<file path="src/rtl/adc_capture_pkg.sv">
// Shared types for the ADC capture block: FSM states and the captured sample word.
package adc_capture_pkg;

   typedef enum logic [1:0] {
      ST_IDLE   = 2'd0,
      ST_WARMUP = 2'd1,
      ST_RUN    = 2'd2
   } state_t;

   localparam int unsigned SAMPLE_W = 11;

   // Bit 0 is the OTR flag, bits 1..10 are ADC data with bit 1 as MSB.
   typedef logic [0:SAMPLE_W-1] sample_t;

endpackage

</file>
<file path="src/rtl/adc_capture_if.sv">
// Host-side control and FIFO read bus of adc_capture.
interface adc_capture_if
   import adc_capture_pkg::*;
#(
   parameter int unsigned FIFO_AWIDTH = 4
);
   logic                 ctrl_en;
   logic                 ctrl_flush;
   logic                 ovf_clr;
   logic                 rd_en;
   sample_t              rd_data;
   logic                 empty;
   logic                 full;
   logic                 overflow;
   logic [FIFO_AWIDTH:0] count;

   modport master (
      output ctrl_en, ctrl_flush, ovf_clr, rd_en,
      input  rd_data, empty, full, overflow, count
   );

   modport slave (
      input  ctrl_en, ctrl_flush, ovf_clr, rd_en,
      output rd_data, empty, full, overflow, count
   );
endinterface

</file>
<file path="src/rtl/adc_sync_fifo.sv">
// Single-clock sample FIFO with flush, sticky overflow and registered read data.
module adc_sync_fifo #(
   parameter int unsigned WIDTH  = 11,
   parameter int unsigned AWIDTH = 4
) (
   input  logic             clk,
   input  logic             rst_n,
   input  logic             flush,
   input  logic             ovf_clr,
   input  logic             push,
   input  logic [0:WIDTH-1] push_data,
   input  logic             pop,
   output logic [0:WIDTH-1] rd_data,
   output logic             empty,
   output logic             full,
   output logic             overflow,
   output logic [AWIDTH:0]  count
);
   localparam int unsigned DEPTH = 1 << AWIDTH;
   localparam logic [AWIDTH:0] FULL_CNT = {1'b1, {AWIDTH{1'b0}}};

   logic [0:WIDTH-1]  mem [DEPTH];
   logic [AWIDTH-1:0] wr_ptr;
   logic [AWIDTH-1:0] rd_ptr;
   logic              do_push;
   logic              do_pop;
   logic              ovf_evt;

   assign empty = (count == '0);
   assign full  = (count == FULL_CNT);

   // A pop frees a slot in the same cycle, so push-while-full with a pop is accepted.
   always_comb begin
      do_pop  = pop && !empty && !flush;
      do_push = push && !flush && (!full || do_pop);
      ovf_evt = push && !flush && full && !do_pop;
   end

   always_ff @(posedge clk or negedge rst_n) begin
      if (!rst_n) begin
         wr_ptr   <= '0;
         rd_ptr   <= '0;
         count    <= '0;
         overflow <= 1'b0;
         rd_data  <= '0;
      end else begin
         if (flush) begin
            wr_ptr <= '0;
            rd_ptr <= '0;
            count  <= '0;
         end else begin
            if (do_push) wr_ptr <= wr_ptr + AWIDTH'(1);
            if (do_pop) begin
               rd_ptr  <= rd_ptr + AWIDTH'(1);
               rd_data <= mem[rd_ptr];
            end
            case ({do_push, do_pop})
               2'b10:   count <= count + (AWIDTH+1)'(1);
               2'b01:   count <= count - (AWIDTH+1)'(1);
               default: count <= count;
            endcase
         end
         if (ovf_evt)      overflow <= 1'b1;
         else if (ovf_clr) overflow <= 1'b0;
      end
   end

   always_ff @(posedge clk) begin
      if (do_push) mem[wr_ptr] <= push_data;
   end

endmodule

</file>
<file path="src/rtl/adc_capture.sv">
// Parallel ADC front end: generates the sample clock, discards the pipeline
// warm-up samples after each start and queues captured words in a FIFO.
module adc_capture
   import adc_capture_pkg::*;
#(
   parameter int unsigned CLK_DIV     = 4,
   parameter int unsigned ADC_LATENCY = 5,
   parameter int unsigned FIFO_AWIDTH = 4
) (
   input  logic        sys_clk_pin,
   input  logic        sys_rst_pin,
   output logic        S_Clk_pin,
   input  logic [0:9]  S_Data_pin,
   input  logic        S_OTR_pin,
   output logic        S_PWRDN_pin,
   adc_capture_if.slave bus
);
   localparam int unsigned DIV_W = $clog2(CLK_DIV);
   localparam int unsigned WRM_W = (ADC_LATENCY < 1) ? 1 : $clog2(ADC_LATENCY + 1);
   localparam logic [DIV_W-1:0] DIV_LAST = DIV_W'(CLK_DIV - 1);
   localparam logic [DIV_W-1:0] DIV_HALF = DIV_W'(CLK_DIV / 2);
   localparam logic [WRM_W-1:0] WRM_LOAD = WRM_W'(ADC_LATENCY);
   localparam logic [WRM_W-1:0] WRM_ONE  = WRM_W'(1);

   state_t           state, state_nxt;
   logic [DIV_W-1:0] div_cnt, div_nxt;
   logic [WRM_W-1:0] wrm_cnt, wrm_nxt;
   logic             strobe;
   logic             push_pend;
   sample_t          cap_word;

   always_comb begin
      state_nxt = state;
      wrm_nxt   = wrm_cnt;
      div_nxt   = '0;
      strobe    = bus.ctrl_en && (state != ST_IDLE) && (div_cnt == DIV_LAST);

      case (state)
         ST_IDLE: begin
            if (bus.ctrl_en) begin
               state_nxt = ST_WARMUP;
               wrm_nxt   = WRM_LOAD;
            end
         end
         ST_WARMUP: begin
            if (!bus.ctrl_en) begin
               state_nxt = ST_IDLE;
            end else if (strobe) begin
               wrm_nxt = wrm_cnt - WRM_ONE;
               if (wrm_cnt <= WRM_ONE) state_nxt = ST_RUN;
            end
         end
         ST_RUN: begin
            if (!bus.ctrl_en) state_nxt = ST_IDLE;
         end
         default: state_nxt = ST_IDLE;
      endcase

      // Divider runs only while staying active, so it reads 0 on entry and throughout IDLE.
      if (state != ST_IDLE && state_nxt != ST_IDLE)
         div_nxt = (div_cnt == DIV_LAST) ? '0 : div_cnt + DIV_W'(1);
   end

   always_ff @(posedge sys_clk_pin or negedge sys_rst_pin) begin
      if (!sys_rst_pin) begin
         state       <= ST_IDLE;
         div_cnt     <= '0;
         wrm_cnt     <= '0;
         S_Clk_pin   <= 1'b0;
         S_PWRDN_pin <= 1'b1;
         cap_word    <= '0;
         push_pend   <= 1'b0;
      end else begin
         state       <= state_nxt;
         div_cnt     <= div_nxt;
         wrm_cnt     <= wrm_nxt;
         S_Clk_pin   <= (state_nxt != ST_IDLE) && (div_nxt < DIV_HALF);
         S_PWRDN_pin <= (state_nxt == ST_IDLE);
         if (strobe) cap_word <= {S_OTR_pin, S_Data_pin};
         push_pend   <= strobe && (state == ST_RUN);
      end
   end

   adc_sync_fifo #(
      .WIDTH  (SAMPLE_W),
      .AWIDTH (FIFO_AWIDTH)
   ) u_fifo (
      .clk       (sys_clk_pin),
      .rst_n     (sys_rst_pin),
      .flush     (bus.ctrl_flush),
      .ovf_clr   (bus.ovf_clr),
      .push      (push_pend && bus.ctrl_en),
      .push_data (cap_word),
      .pop       (bus.rd_en),
      .rd_data   (bus.rd_data),
      .empty     (bus.empty),
      .full      (bus.full),
      .overflow  (bus.overflow),
      .count     (bus.count)
   );

endmodule

</file>
<file path="src/flat_wrapper.sv">
// flat-port wrapper written by rule: the top's interface ports become plain ports
module adc_capture_flat import adc_capture_pkg::*;
#(
   parameter int unsigned CLK_DIV     = 4,
   parameter int unsigned ADC_LATENCY = 5,
   parameter int unsigned FIFO_AWIDTH = 4
)
  (sys_clk_pin, sys_rst_pin, S_Clk_pin, S_Data_pin, S_OTR_pin, S_PWRDN_pin, bus_ctrl_en, bus_ctrl_flush, bus_ovf_clr, bus_rd_en, bus_rd_data, bus_empty, bus_full, bus_overflow, bus_count);
  adc_capture_if #(.FIFO_AWIDTH(FIFO_AWIDTH)) bus_i ();
  input  logic sys_clk_pin;
  input  logic sys_rst_pin;
  output logic S_Clk_pin;
  input  logic [0:9] S_Data_pin;
  input  logic S_OTR_pin;
  output logic S_PWRDN_pin;
  input wire logic [$bits(bus_i.ctrl_en)-1:0] bus_ctrl_en;
  input wire logic [$bits(bus_i.ctrl_flush)-1:0] bus_ctrl_flush;
  input wire logic [$bits(bus_i.ovf_clr)-1:0] bus_ovf_clr;
  input wire logic [$bits(bus_i.rd_en)-1:0] bus_rd_en;
  output wire logic [$bits(bus_i.rd_data)-1:0] bus_rd_data;
  output wire logic [$bits(bus_i.empty)-1:0] bus_empty;
  output wire logic [$bits(bus_i.full)-1:0] bus_full;
  output wire logic [$bits(bus_i.overflow)-1:0] bus_overflow;
  output wire logic [$bits(bus_i.count)-1:0] bus_count;
  assign bus_i.ctrl_en = bus_ctrl_en;
  assign bus_i.ctrl_flush = bus_ctrl_flush;
  assign bus_i.ovf_clr = bus_ovf_clr;
  assign bus_i.rd_en = bus_rd_en;
  assign bus_rd_data = bus_i.rd_data;
  assign bus_empty = bus_i.empty;
  assign bus_full = bus_i.full;
  assign bus_overflow = bus_i.overflow;
  assign bus_count = bus_i.count;
  adc_capture #(.CLK_DIV(CLK_DIV), .ADC_LATENCY(ADC_LATENCY), .FIFO_AWIDTH(FIFO_AWIDTH)) u_core (.sys_clk_pin(sys_clk_pin), .sys_rst_pin(sys_rst_pin), .S_Clk_pin(S_Clk_pin), .S_Data_pin(S_Data_pin), .S_OTR_pin(S_OTR_pin), .S_PWRDN_pin(S_PWRDN_pin), .bus(bus_i));
endmodule
</file>
<file path="config.mk">
export PLATFORM = ihp-sg13g2
export DESIGN_NAME = adc_capture_flat
export DESIGN_NICKNAME = d
export VERILOG_FILES = /design/src/rtl/adc_capture_pkg.sv /design/src/rtl/adc_capture_if.sv /design/src/rtl/adc_sync_fifo.sv /design/src/rtl/adc_capture.sv /design/src/flat_wrapper.sv
export SDC_FILE = /design/constraint.sdc
export NUM_CORES = 1
export LEC_CHECK = 0
export ABC_AREA = 1
export BUFFER_PORTS_ARGS = -buffer_cell sg13g2_buf_2
export CORE_MARGIN = 17
export CORE_UTILIZATION = 55
export CTS_CLUSTER_SIZE = 6
export DETAILED_ROUTE_END_ITERATION = 8
export GPL_ROUTABILITY_DRIVEN = 0
export GPL_TIMING_DRIVEN = 1
export HOLD_SLACK_MARGIN = 0.05
export PLACE_DENSITY = 0.75
export SYNTH_ARGS = -nofsm -noshare
export SYNTH_HDL_FRONTEND = slang
export SYNTH_SLANG_ARGS = --single-unit
</file>
<file path="constraint.sdc">
create_clock -name sys_clk_pin -period 2.1 [get_ports sys_clk_pin]
set_input_delay 0 -clock sys_clk_pin [delete_from_list [all_inputs] [get_ports sys_clk_pin]]
set_output_delay 0 -clock sys_clk_pin [all_outputs]
set_load 0.02 [all_outputs]
</file>
==> flow_summary_export.csv, run 1 <==
group,metric,value,unit
detailed_routing,via_per_inst,6.07,
timing,grt_setup_unrepaired,"false",
final_layout,area.growth.synth_to_final,20.9,%
logic_synthesis,synth_top_flop_cell,"sg13g2_dfrbpq_1",
worst_setup_path,r2r_slack,0.44,ns
job,cap_violations,0,
clocking,cts_max_path_buffers,3,
global_route,grt_start_max_net_pins,9,
detailed_routing,drc_errors,0,
power,sw_frac_of_total,19.3,%
clocking,clk-insertion-delay-late,0.30,ns
worst_setup_path,regToRegStartpoint,"u_core.u_fifo.count[3]",
power,combinationalPowerShare,10.2,%
detailed_routing,wl,38700,um
final_layout,multi_input_gate_area_in_the_final_layout,6810,um^2
logic_synthesis,syn-instance-count,1148,
detailed_routing,vias,8857,
final_layout,layout_commonest_cell,"sg13g2_nand2_1",
detailed_routing,first_iter_violations,542,
worst_hold_path,worstHoldEndpoint,"u_core.cap_word[3]",
final_layout,ff_latch_area,10900,um^2
die,floorplan.rows,48,
clocking,post_cts.repair.setup_buffers,0,
die,tap_cells,0,
placed_design,detailed_place_hpwl,28300,um
final_layout,design.final.nets,1476,
die,floorplan.core_area,33500,um^2
worst_setup_path,worstSetupStartpointType,"register",
global_route,first_global_vias,8666,
worst_setup_path,path_delay_family,"simple AND/OR/NAND/NOR gates",
worst_setup_path,worstSetupEndpointType,"register",
power,power_frac_seq,51.5,%
power,power_leakage,823,nW
clocking,register_clock_pin_slew_on_the_reported_worst_setup_and_hold_paths,0.02,ns
worst_setup_path,signal_arrival_time_at_the_worst_endpoint,1.83,ns
detailed_routing,route.antenna.remaining_nets,0,
timing,fin_skew,0.00717,ns
final_layout,layout_common_cells,"238 x sg13g2_nand2_1, 222 x sg13g2_dfrbpq_1, 201 x sg13g2_o21ai_1",
timing,fmax,602,MHz
worst_setup_path,path_depth,9,
timing,finalSetupViolations,0,
die,dieArea,48000,um^2
die,die_w,219,um
worst_setup_path,timing.critical_path.slowest_stage_cell,"sg13g2_nand3_1",
timing,final.min_clock_period,1.66,ns
clocking,htree_num_levels,3,
worst_setup_path,timing.critical_path.slowest_cell_delay,0.43,ns
worst_hold_path,timing.hold.worst.start,"S_Data_pin[6]",
logic_synthesis,synth_cell_type_count,26,
timing,worst_slew_margin_rel,79.4,%
power,worst_vdd_drop,20.1,mV
final_layout,antenna-diode-count,0,
timing,worst_slew_pin_tran,0.517,ns
worst_setup_path,cp_num_buf_inv,2,
placed_design,place.port_buffers,37,
worst_hold_path,min_delay_path_depth,4,
logic_synthesis,synth.avg_cell_area,16.4,um^2
worst_setup_path,critical_path_class,"register to register",
clocking,cts_buffers,46,
worst_setup_path,critical_path.most_common_cell,"sg13g2_nand3_1",
global_route,antenna_violations_before_repair,0,
worst_setup_path,crit_path_cell_trace,"nor2_2, nand3_1, nand3_1, nand2_2, nand2_2, inv_2, nand3_1, buf_2, o21ai_1",
global_route,grt_first_pass_wirelength,60000,um
logic_synthesis,ys_warn_count,1,
logic_synthesis,yosysSeqAreaShare,57.7,%
worst_setup_path,r2r-end,"u_core.u_fifo.mem[8][0]",
die,die_height,219,um
clocking,cts_num_sinks,222,
worst_setup_path,worst-path-max-fanout,8,
clocking,clk_root_buffer_cell,"sg13g2_buf_8",
timing,finalSetupTns,0,ns
final_layout,drive_gt1_share,7.67,%
worst_setup_path,ff2ff_path_depth,9,
power,power_frac_clock,38.3,%
die,ioPinCount,38,
global_route,grt.total_usage,10.7,%
timing,slew_violations,0,
power,power.switching,0.00224,W
worst_setup_path,critPathRequiredTime,2.27,ns
outcome,run_status,"complete, no violations",
detailed_routing,detailedRoute.firstPassIterationCount,5,
timing,finalHoldViolCount,0,
power,internal-power,0.00935,W
global_route,global_route.overflow_total,0,
final_layout,filler_cell_count,1551,
power,p_per_area,508,nW/um^2
logic_synthesis,ys_seq_elements,222,
die,initial_utilization,56.2,%
clocking,cts_tree,"done",
detailed_routing,routed_wire_length_per_instance,26.5,um
timing,period_share,79.1,%
timing,hold_slack,0.249,ns
timing,number_of_max_fanout_violations_in_the_final_report,0,
logic_synthesis,mappedNetlistArea,18900,um^2
worst_hold_path,worst_hold_path_type,"primary input to register",
[kinds of logic (layout without fill, tap and decap cells)]
group           count (synthesis)  in the layout  synth area share, %
simple gates                  500            500                 21.6
compound gates                287            287                 14.3
flops                         222            222                 57.7
buf+inv                       136            273                 6.18
xor+xnor                        2              2                0.154
other cells                     1            176               0.0385
[final cells by class]
class | instances | area share (%)
Sequential cell | 222 | 47.7
Multi-Input combinational cell | 789 | 29.9
Clock buffer | 49 | 8.89
Timing Repair Buffer | 180 | 6.84
Tie cell | 176 | 5.61
Inverter | 44 | 1.07
[worst reg2reg max path: stages, from the launching register on]
cell,delay [ns]
sg13g2_dfrbpq_1,0.23
sg13g2_nor2_2,0.07
sg13g2_nand3_1,0.09
sg13g2_nand3_1,0.12
sg13g2_nand2_2,0.05
sg13g2_nand2_2,0.10
sg13g2_inv_2,0.08
sg13g2_nand3_1,0.43
sg13g2_buf_2,0.25
sg13g2_o21ai_1,0.10
[metrics by stage]
| stage | instances | total power (W) | utilization [%] | setup slack [ns] | area, um^2 |
|---|---|---|---|---|---|
| after detailed placement | 1394 | 0.00715 | 61.1 | 0.478 | 20500 |
| after global placement | 1394 | 0.00714 | 61.1 | 0.515 | 20500 |
| after floorplan | 1323 | 0.00673 | - | 0.765 | 20100 |
| final | 1460 | 0.0116 | 68.0 | 0.440 | 22800 |
| after global routing | 1460 | 0.0119 | 68.0 | 0.283 | 22800 |
| after CTS | 1460 | 0.0116 | 68.0 | 0.451 | 22800 |
[sequential cells by signal, summed over array words and instances (netlist names)]
register and cells:
u_core.u_fifo.mem 176, u_core.cap_word 11, u_core.u_fifo.rd_data 11, u_core.u_fifo.count 5, u_core.u_fifo.rd_ptr 4, u_core.u_fifo.wr_ptr 4, u_core.wrm_cnt 3, u_core.div_cnt 2
u_core.state 2, u_core.S_Clk_pin 1, u_core.S_PWRDN_pin 1, u_core.push_pend 1, u_core.u_fifo.overflow 1
[repair_timing]
item | in CTS | in global routing
resized for setup | 0 | 0
endpoints found under the hold margin | 33 | 0
hold buffers | 17 | 0
[Yosys cell counts, types with 2 or more instances]
| cell type | instances | area [um^2] |
|---|---|---|
| sg13g2_a21o_1 | 11 | 140 |
| sg13g2_a21oi_1 | 59 | 535 |
| sg13g2_a221oi_1 | 7 | 102 |
| sg13g2_a22oi_1 | 9 | 97.6 |
| sg13g2_buf_1 | 52 | 377 |
| sg13g2_buf_2 | 7 | 63.5 |
| sg13g2_buf_4 | 33 | 479 |
| sg13g2_dfrbpq_1 | 222 | 10900 |
| sg13g2_inv_1 | 41 | 223 |
| sg13g2_inv_2 | 3 | 21.8 |
| sg13g2_nand2_1 | 238 | 1730 |
| sg13g2_nand2_2 | 10 | 109 |
| sg13g2_nand2b_1 | 79 | 717 |
| sg13g2_nand3_1 | 117 | 1060 |
| sg13g2_nor2_1 | 37 | 269 |
| sg13g2_nor2_2 | 3 | 32.7 |
| sg13g2_nor2b_1 | 5 | 45.4 |
| sg13g2_nor3_1 | 5 | 45.4 |
| sg13g2_nor3_2 | 2 | 32.7 |
| sg13g2_o21ai_1 | 201 | 1820 |
| sg13g2_xnor2_1 | 2 | 29.0 |
[how the worst max path moves through the flow]
stage                                 startpoint  slack, ns                 endpoint
final                     u_core.u_fifo.count[3]       0.44  u_core.u_fifo.mem[8][0]
after global routing      u_core.u_fifo.count[3]       0.28  u_core.u_fifo.mem[9][6]
after CTS                 u_core.u_fifo.count[3]       0.45  u_core.u_fifo.mem[9][6]
after detailed placement  u_core.u_fifo.count[3]       0.48  u_core.u_fifo.mem[8][6]
after global placement    u_core.u_fifo.count[3]       0.52  u_core.u_fifo.mem[9][8]
after floorplan           u_core.u_fifo.count[3]       0.76  u_core.u_fifo.mem[9][1]
[power groups by stage]
stage,logic (W),registers [W],clock network (W)
after floorplan,0.000698,0.00603,0
after global placement,0.00113,0.00601,0
after detailed placement,0.00114,0.00601,0
after CTS,0.00117,0.00597,0.00445
after global routing,0.00132,0.00597,0.00461
final,0.00119,0.00597,0.00444
[layer usage]
metal   wire length (um)  track usage [%]  up-vias
Metal3             16500             16.9      283
Metal5                69                0        -
Metal4              1740            0.301        4
Metal2             20400             26.8     4108
Metal1                 -                -     4462
No activity file was read; power rests on OpenSTA's default activity.
==> run 2: changes to the inputs <==
- ABC_AREA: 1 -> 0
- PLACE_DENSITY: 0.75 -> 0.78
- clock period: 2.1 -> 1.4 ns (I/O delays scaled with it)
==> flow_summary_export.csv, run 2 <==
group,metric,value,unit
clocking,htree_num_levels,3,
global_route,global_route.overflow_total,0,
logic_synthesis,synth_cell_type_count,34,
worst_setup_path,signal_arrival_time_at_the_worst_endpoint,1.49,ns
power,power_frac_seq,50.8,%
worst_setup_path,critical_path_class,"register to register",
logic_synthesis,mappedNetlistArea,18700,um^2
global_route,globalRoutemetal4Util,0,%
power,power_frac_clock,38.0,%
timing,finalHoldViolCount,0,
detailed_routing,drc_errors,0,
die,floorplan.core_area,33400,um^2
power,internal-power,0.0145,W
clocking,clk-insertion-delay-late,0.30,ns
timing,fin_skew,0.00647,ns
clocking,cts_buffers,46,
worst_setup_path,worstSetupEndpointType,"register",
detailed_routing,first_iter_violations,321,
timing,worst_slew_pin_tran,0.358,ns
worst_setup_path,worstSetupStartpointType,"register",
final_layout,largest_register,"u_core.u_fifo.mem",
die,tap_cells,0,
global_route,grt_first_pass_wirelength,47600,um
timing,final.min_clock_period,1.31,ns
die,floorplan.rows,48,
global_route,global_route.peak_usage_layer,"Metal2",
placed_design,placement.cell_area,20700,um^2
die,ioPinCount,38,
worst_setup_path,regToRegStartpoint,"u_core.push_pend",
placed_design,detailed_place_hpwl,22300,um
global_route,groute.layer.metal3.usage,14.1,%
detailed_routing,wl,30800,um
global_route,grt.total_usage,8.66,%
worst_setup_path,r2r_slack,0.09,ns
logic_synthesis,synthDominantCellAreaShare,58.1,%
final_layout,design.final.nets,1063,
logic_synthesis,netlist.top_cell.by_area,"sg13g2_dfrbpq_1",
final_layout,layout.cells.non_filler,1047,
clocking,cts_max_path_buffers,3,
final_layout,reg.largest.list,"u_core.u_fifo.mem x176, u_core.cap_word x11, u_core.u_fifo.rd_data x11",
power,worst_vdd_drop,10.3,mV
detailed_routing,via_per_inst,5.87,
logic_synthesis,synthTopCellsByCount,"222 x sg13g2_dfrbpq_1, 211 x sg13g2_mux2_1, 44 x sg13g2_mux4_1",
detailed_routing,vias,6147,
timing,fmax,763,MHz
logic_synthesis,synth_top_flop_cell,"sg13g2_dfrbpq_1",
timing,period_share,93.6,%
die,die_w,219,um
die,initial_utilization,56.1,%
final_layout,max_reg_flops,176,
timing,worst_slew_margin_rel,85.7,%
clocking,cts_tree,"done",
final_layout,layout_common_cells,"219 x sg13g2_dfrbpq_1, 211 x sg13g2_mux2_1, 176 x sg13g2_tiehi",
worst_hold_path,worst_hold_path_type,"primary input to async pin",
timing,grt_setup_unrepaired,"true",
die,dieArea,47700,um^2
worst_setup_path,ff2ff_path_depth,7,
final_layout,final_design_area_no_fill,23100,um^2
final_layout,area.growth.synth_to_final,23.5,%
detailed_routing,routed_wire_length_per_instance,29.4,um
logic_synthesis,ys_seq_elements,222,
clocking,clk_root_buffer_cell,"sg13g2_buf_8",
worst_setup_path,critPathRequiredTime,1.58,ns
logic_synthesis,synthMostInstantiatedCell,"sg13g2_dfrbpq_1",
power,sw_frac_of_total,16.5,%
timing,finalSetupViolations,0,
clocking,register_clock_pin_slew_on_the_reported_worst_setup_and_hold_paths,0.02,ns
detailed_routing,detailedRoute.firstPassIterationCount,4,
placed_design,place.port_buffers,37,
logic_synthesis,syn-instance-count,722,
die,die_height,219,um
final_layout,antenna-diode-count,0,
final_layout,layout_commonest_cell,"sg13g2_dfrbpq_1",
timing,slew_violations,0,
power,combinationalPowerShare,11.2,%
power,p_per_area,752,nW/um^2
logic_synthesis,synth.avg_cell_area,25.9,um^2
final_layout,drive_gt1_share,14.2,%
timing,finalSetupTns,0,ns
final_layout,filler_cell_count,1356,
global_route,first_global_vias,6672,
logic_synthesis,synthTopCellsByArea,"sg13g2_dfrbpq_1 58%, sg13g2_mux2_1 20%, sg13g2_mux4_1 9.0%",
worst_setup_path,r2r-end,"u_core.u_fifo.mem[12][8]",
global_route,grt_start_max_net_pins,9,
clocking,cts_num_sinks,222,
logic_synthesis,yosysSeqAreaShare,58.1,%
job,cap_violations,0,
detailed_routing,route.antenna.remaining_nets,0,
worst_setup_path,worst-path-max-fanout,4,
final_layout,layout.core_utilization,69.3,%
global_route,global_route.usage.metal2,21.3,%
logic_synthesis,ys_warn_count,1,
outcome,run_status,"complete, no violations",
power,power_leakage,827,nW
global_route,antenna_violations_before_repair,0,
placed_design,placed_cells_incl_taps,974,
timing,number_of_max_fanout_violations_in_the_final_report,0,
power,power.switching,0.00287,W
run 2: changes by cell type after synthesis, sizes merged, moves of 7 or more:
| cell | delta |
|---|---|
| buf | -22 |
| o21ai | -183 |
| nand2 | -221 |
| inv | -33 |
| mux4 | +44 |
| nand2b | -74 |
| a221oi | -7 |
| a21oi | -41 |
| nand3 | -104 |
| mux2 | +211 |
| nor2 | -18 |
| nor2b | +10 |
run 2: power groups by stage:
| stage | clock [W] | combinational [W] | sequential (W) |
|---|---|---|---|
| 6_report | 0.00661 | 0.00195 | 0.00883 |
| 3_5_place_dp | 0 | 0.00190 | 0.00889 |
| 3_3_place_gp | 0 | 0.00189 | 0.00889 |
| 4_1_cts | 0.00665 | 0.00193 | 0.00883 |
| 5_1_grt | 0.00691 | 0.00206 | 0.00884 |
| 2_1_floorplan | 0 | 0.00147 | 0.00884 |
run 2: worst max path at each step:
stage,from,endpoint,depth (start not counted)
after floorplan,u_core.u_fifo.count[2],u_core.u_fifo.mem[13][0],8
after global placement,u_core.u_fifo.rd_ptr[1],u_core.u_fifo.rd_data[4],6
after detailed placement,u_core.u_fifo.count[0],u_core.u_fifo.mem[13][1],6
after CTS,u_core.u_fifo.count[0],u_core.u_fifo.mem[13][10],6
after global routing,u_core.push_pend,u_core.u_fifo.mem[12][8],7
final,u_core.push_pend,u_core.u_fifo.mem[12][8],7
run 2: layout make-up:
class	instances	area (um^2)	share of cell area, %
Sequential cell	222	10900	47.1
Multi-Input combinational cell	418	7070	30.6
Clock buffer	49	2030	8.76
Timing Repair Buffer	171	1810	7.82
Tie cell	176	1280	5.52
Inverter	11	59.9	0.259
run 2: kinds of logic after synthesis:
family                 count (synthesis)  synth area share (%)
buffers and inverters                 81                  4.15
other                                  1                0.0388
multiplexers                         255                  29.4
XOR/XNOR                               9                 0.698
AND/OR/NAND/NOR                      108                  5.22
AO/OA/AOI/OAI                         46                  2.41
flip-flops                           222                  58.1
run 2: worst max-delay path, cell delays in order, from the launching register on:
cell,delay (ns)
sg13g2_dfrbpq_2,0.18
sg13g2_nand3b_1,0.09
sg13g2_buf_1,0.09
sg13g2_a21o_1,0.14
sg13g2_nor3_2,0.18
sg13g2_nand3_1,0.19
sg13g2_buf_2,0.16
sg13g2_mux2_1,0.14
run 2: per-layer routing:
metal	routed length (um)	vias to the layer above
Metal1	-	3290
Metal2	16300	2791
Metal3	14000	66
Metal4	431	0
Metal5	0	-
run 2: timing repair:
item | in CTS | in global routing
hold buffers | 16 | 0
setup endpoints to repair | 0 | 139
hold endpoints to repair | 29 | 0
resized for setup | 0 | 20
setup buffers | 0 | 8
run 2: per-stage QoR:
step	total power (W)	hold WS [ns]	setup WS (ns)
global route	0.0178	0.166	-0.0107
global placement	0.0108	0.188	0.0718
floorplan	0.0103	0.0970	0.0765
detailed placement	0.0108	0.192	0.0419
CTS	0.0174	0.161	0.0287
finish	0.0174	0.150	0.0891
==> run 3: changes to the inputs <==
- ABC_CLOCK_PERIOD_IN_PS: not set -> 1400
- CTS_BUF_LIST: not set -> sg13g2_buf_16
==> flow_summary_export.csv, run 3 (synthesis gave the netlist of run 2 again) <==
group,metric,value,unit
global_route,antenna_violations_before_repair,0,
worst_setup_path,critical_path_class,"primary input to register",
worst_setup_path,crit_path_cell_trace,"dlygate4sd3_1, buf_4, nand3b_1, buf_1, a21oi_2, and3_2, nand3_1, buf_2, mux2_1",
detailed_routing,detailedRoute.firstPassIterationCount,4,
timing,number_of_max_fanout_violations_in_the_final_report,0,
timing,grt_setup_unrepaired,"true",
global_route,grt.total_usage,8.68,%
power,power_leakage,820,nW
worst_hold_path,worst_hold_path_type,"primary input to async pin",
worst_setup_path,path_delay_family,"buffers and inverters",
final_layout,filler_cell_count,1328,
timing,worst_slew_margin_rel,85.7,%
clocking,clk-insertion-delay-late,0.26,ns
detailed_routing,vias,6170,
placed_design,dp_slack,0.0419,ns
worst_setup_path,signal_arrival_time_at_the_worst_endpoint,1.47,ns
worst_setup_path,timing.critical_path.slowest_stage_cell,"sg13g2_dlygate4sd3_1",
timing,fmax,749,MHz
detailed_routing,first_iter_violations,291,
die,tap_cells,0,
die,die_w,219,um
placed_design,placement.cell_area,20700,um^2
die,ioPinCount,38,
clocking,register_clock_pin_slew_on_the_reported_worst_setup_and_hold_paths,0.02,ns
detailed_routing,drc_errors,0,
detailed_routing,routed_wire_length_per_instance,29.5,um
clocking,cts_tree,"done",
worst_setup_path,worstSetupStartpoint,"bus_ctrl_en",
power,p_per_area,768,nW/um^2
clocking,clk_root_buffer_cell,"sg13g2_buf_16",
worst_setup_path,ff2ff_path_depth,7,
timing,layout_setup_ws,0.0645,ns
global_route,global_route.overflow_total,0,
final_layout,reg.largest.list,"u_core.u_fifo.mem x176, u_core.cap_word x11, u_core.u_fifo.rd_data x11",
placed_design,place.port_buffers,37,
timing,worst_slew_pin_tran,0.358,ns
die,die_height,219,um
clocking,htree_num_levels,3,
final_layout,layout_common_cells,"219 x sg13g2_dfrbpq_1, 211 x sg13g2_mux2_1, 176 x sg13g2_tiehi",
placed_design,detailed_place_hpwl,22300,um
die,floorplan.rows,48,
final_layout,layout_commonest_cell,"sg13g2_dfrbpq_1",
worst_setup_path,worstSetupStartpointType,"primary input",
outcome,run_status,"complete, no violations",
die,initial_utilization,56.1,%
timing,final.min_clock_period,1.34,ns
final_layout,drive_gt1_share,14.2,%
timing,fin_skew,0.00545,ns
timing,finalHoldViolCount,0,
final_layout,area.growth.synth_to_final,24.8,%
worst_setup_path,critPathRequiredTime,1.53,ns
final_layout,antenna-diode-count,0,
final_layout,multi_input_gate_area_in_the_final_layout,7080,um^2
final_layout,ff_latch_area,10900,um^2
timing,period_share,95.4,%
detailed_routing,via_per_inst,5.89,
job,cap_violations,0,
timing,finalSetupViolations,0,
die,dieArea,47700,um^2
final_layout,largest_register,"u_core.u_fifo.mem",
final_layout,max_reg_flops,176,
global_route,grt_first_pass_wirelength,47800,um
worst_setup_path,r2r-end,"u_core.u_fifo.mem[13][1]",
worst_setup_path,cp_num_buf_inv,4,
detailed_routing,route.antenna.remaining_nets,0,
power,worst_vdd_drop,10.3,mV
worst_setup_path,r2r_slack,0.08,ns
clocking,cts_num_sinks,222,
global_route,grt_start_max_net_pins,9,
worst_setup_path,regToRegStartpoint,"u_core.push_pend",
timing,slew_violations,0,
worst_setup_path,worstSetupEndpointType,"register",
worst_setup_path,timing.critical_path.slowest_cell_delay,0.35,ns
final_layout,design.final.nets,1063,
clocking,cts_buffers,46,
worst_setup_path,worst-path-max-fanout,7,
detailed_routing,wl,30900,um
die,floorplan.core_area,33400,um^2
global_route,first_global_vias,6681,
clocking,cts_max_path_buffers,3,
final_layout,final_design_area_no_fill,23400,um^2
run 3: cell types whose count changed in the layout (fill, tap and decap cells not counted):
cell / before / now
sg13g2_buf_16: 42 / 51
sg13g2_buf_2: 65 / 59
sg13g2_buf_8: 19 / 13
sg13g2_buf_1: 69 / 72
sg13g2_nand2_1: 25 / 22
sg13g2_nand2_2: 2 / 5
run 3: worst max path at each step:
stage	to	slack, ns	cells after the start
3_5_place_dp	u_core.u_fifo.mem[13][1]	0.04	6
6_report	u_core.u_fifo.mem[13][1]	0.06	9
5_1_grt	u_core.u_fifo.mem[12][8]	-0.004	7
2_1_floorplan	u_core.u_fifo.mem[13][0]	0.08	8
3_3_place_gp	u_core.u_fifo.rd_data[4]	0.07	6
4_1_cts	u_core.u_fifo.rd_data[6]	0.03	6
run 3: cell type report:
class                   instances  area share [%]
flip-flops and latches        222            46.6
multi-input cells             418            30.3
clock buffers                  49            9.51
repair buffers                171            7.90
tie cells                     176            5.47
inverters                      11           0.256
run 3: repair_timing:
action                     CTS  global route
resized for setup            0            27
setup endpoints to repair    0           138
setup buffers                0             9
hold buffers                16             0
hold endpoints to repair    27             0
run 3: power breakdown:
part	internal (W)	total, W	switching [W]
combinational	0.00119	0.00195	0.000766
sequential	0.00873	0.00883	0.0000950
clock	0.00508	0.00717	0.00209
total	0.0150	0.0180	0.00295
run 3: worst reg2reg max path, stage by stage, from the launching register on:
cell and delay [ns]:
sg13g2_dfrbpq_2 0.18, sg13g2_nand3b_1 0.10, sg13g2_buf_1 0.10, sg13g2_a21oi_2 0.13, sg13g2_and3_2 0.22, sg13g2_nand3_1 0.14
sg13g2_buf_2 0.17, sg13g2_mux2_1 0.16
run 3: per-layer routing:
metal	up-vias	global-route usage [%]	share of wire [%]	routed length, um
Metal1	3291	-	-	-
Metal2	2803	21.0	52	16100
Metal3	76	14.3	46	14100
Metal4	0	0.147	2.2	676
Metal5	-	0	0	0
run 3: metrics by stage:
stage               total power, W  utilization (%)  hold slack [ns]  setup TNS, ns  std cells
finish                      0.0180             70.1            0.196              0       1047
global route                0.0184             70.1            0.213       -0.00707       1047
floorplan                   0.0103                -           0.0970              0        897
CTS                         0.0180             69.5            0.198              0       1039
detailed placement          0.0108             62.1            0.192              0        974
global placement            0.0108             62.1            0.188              0        974
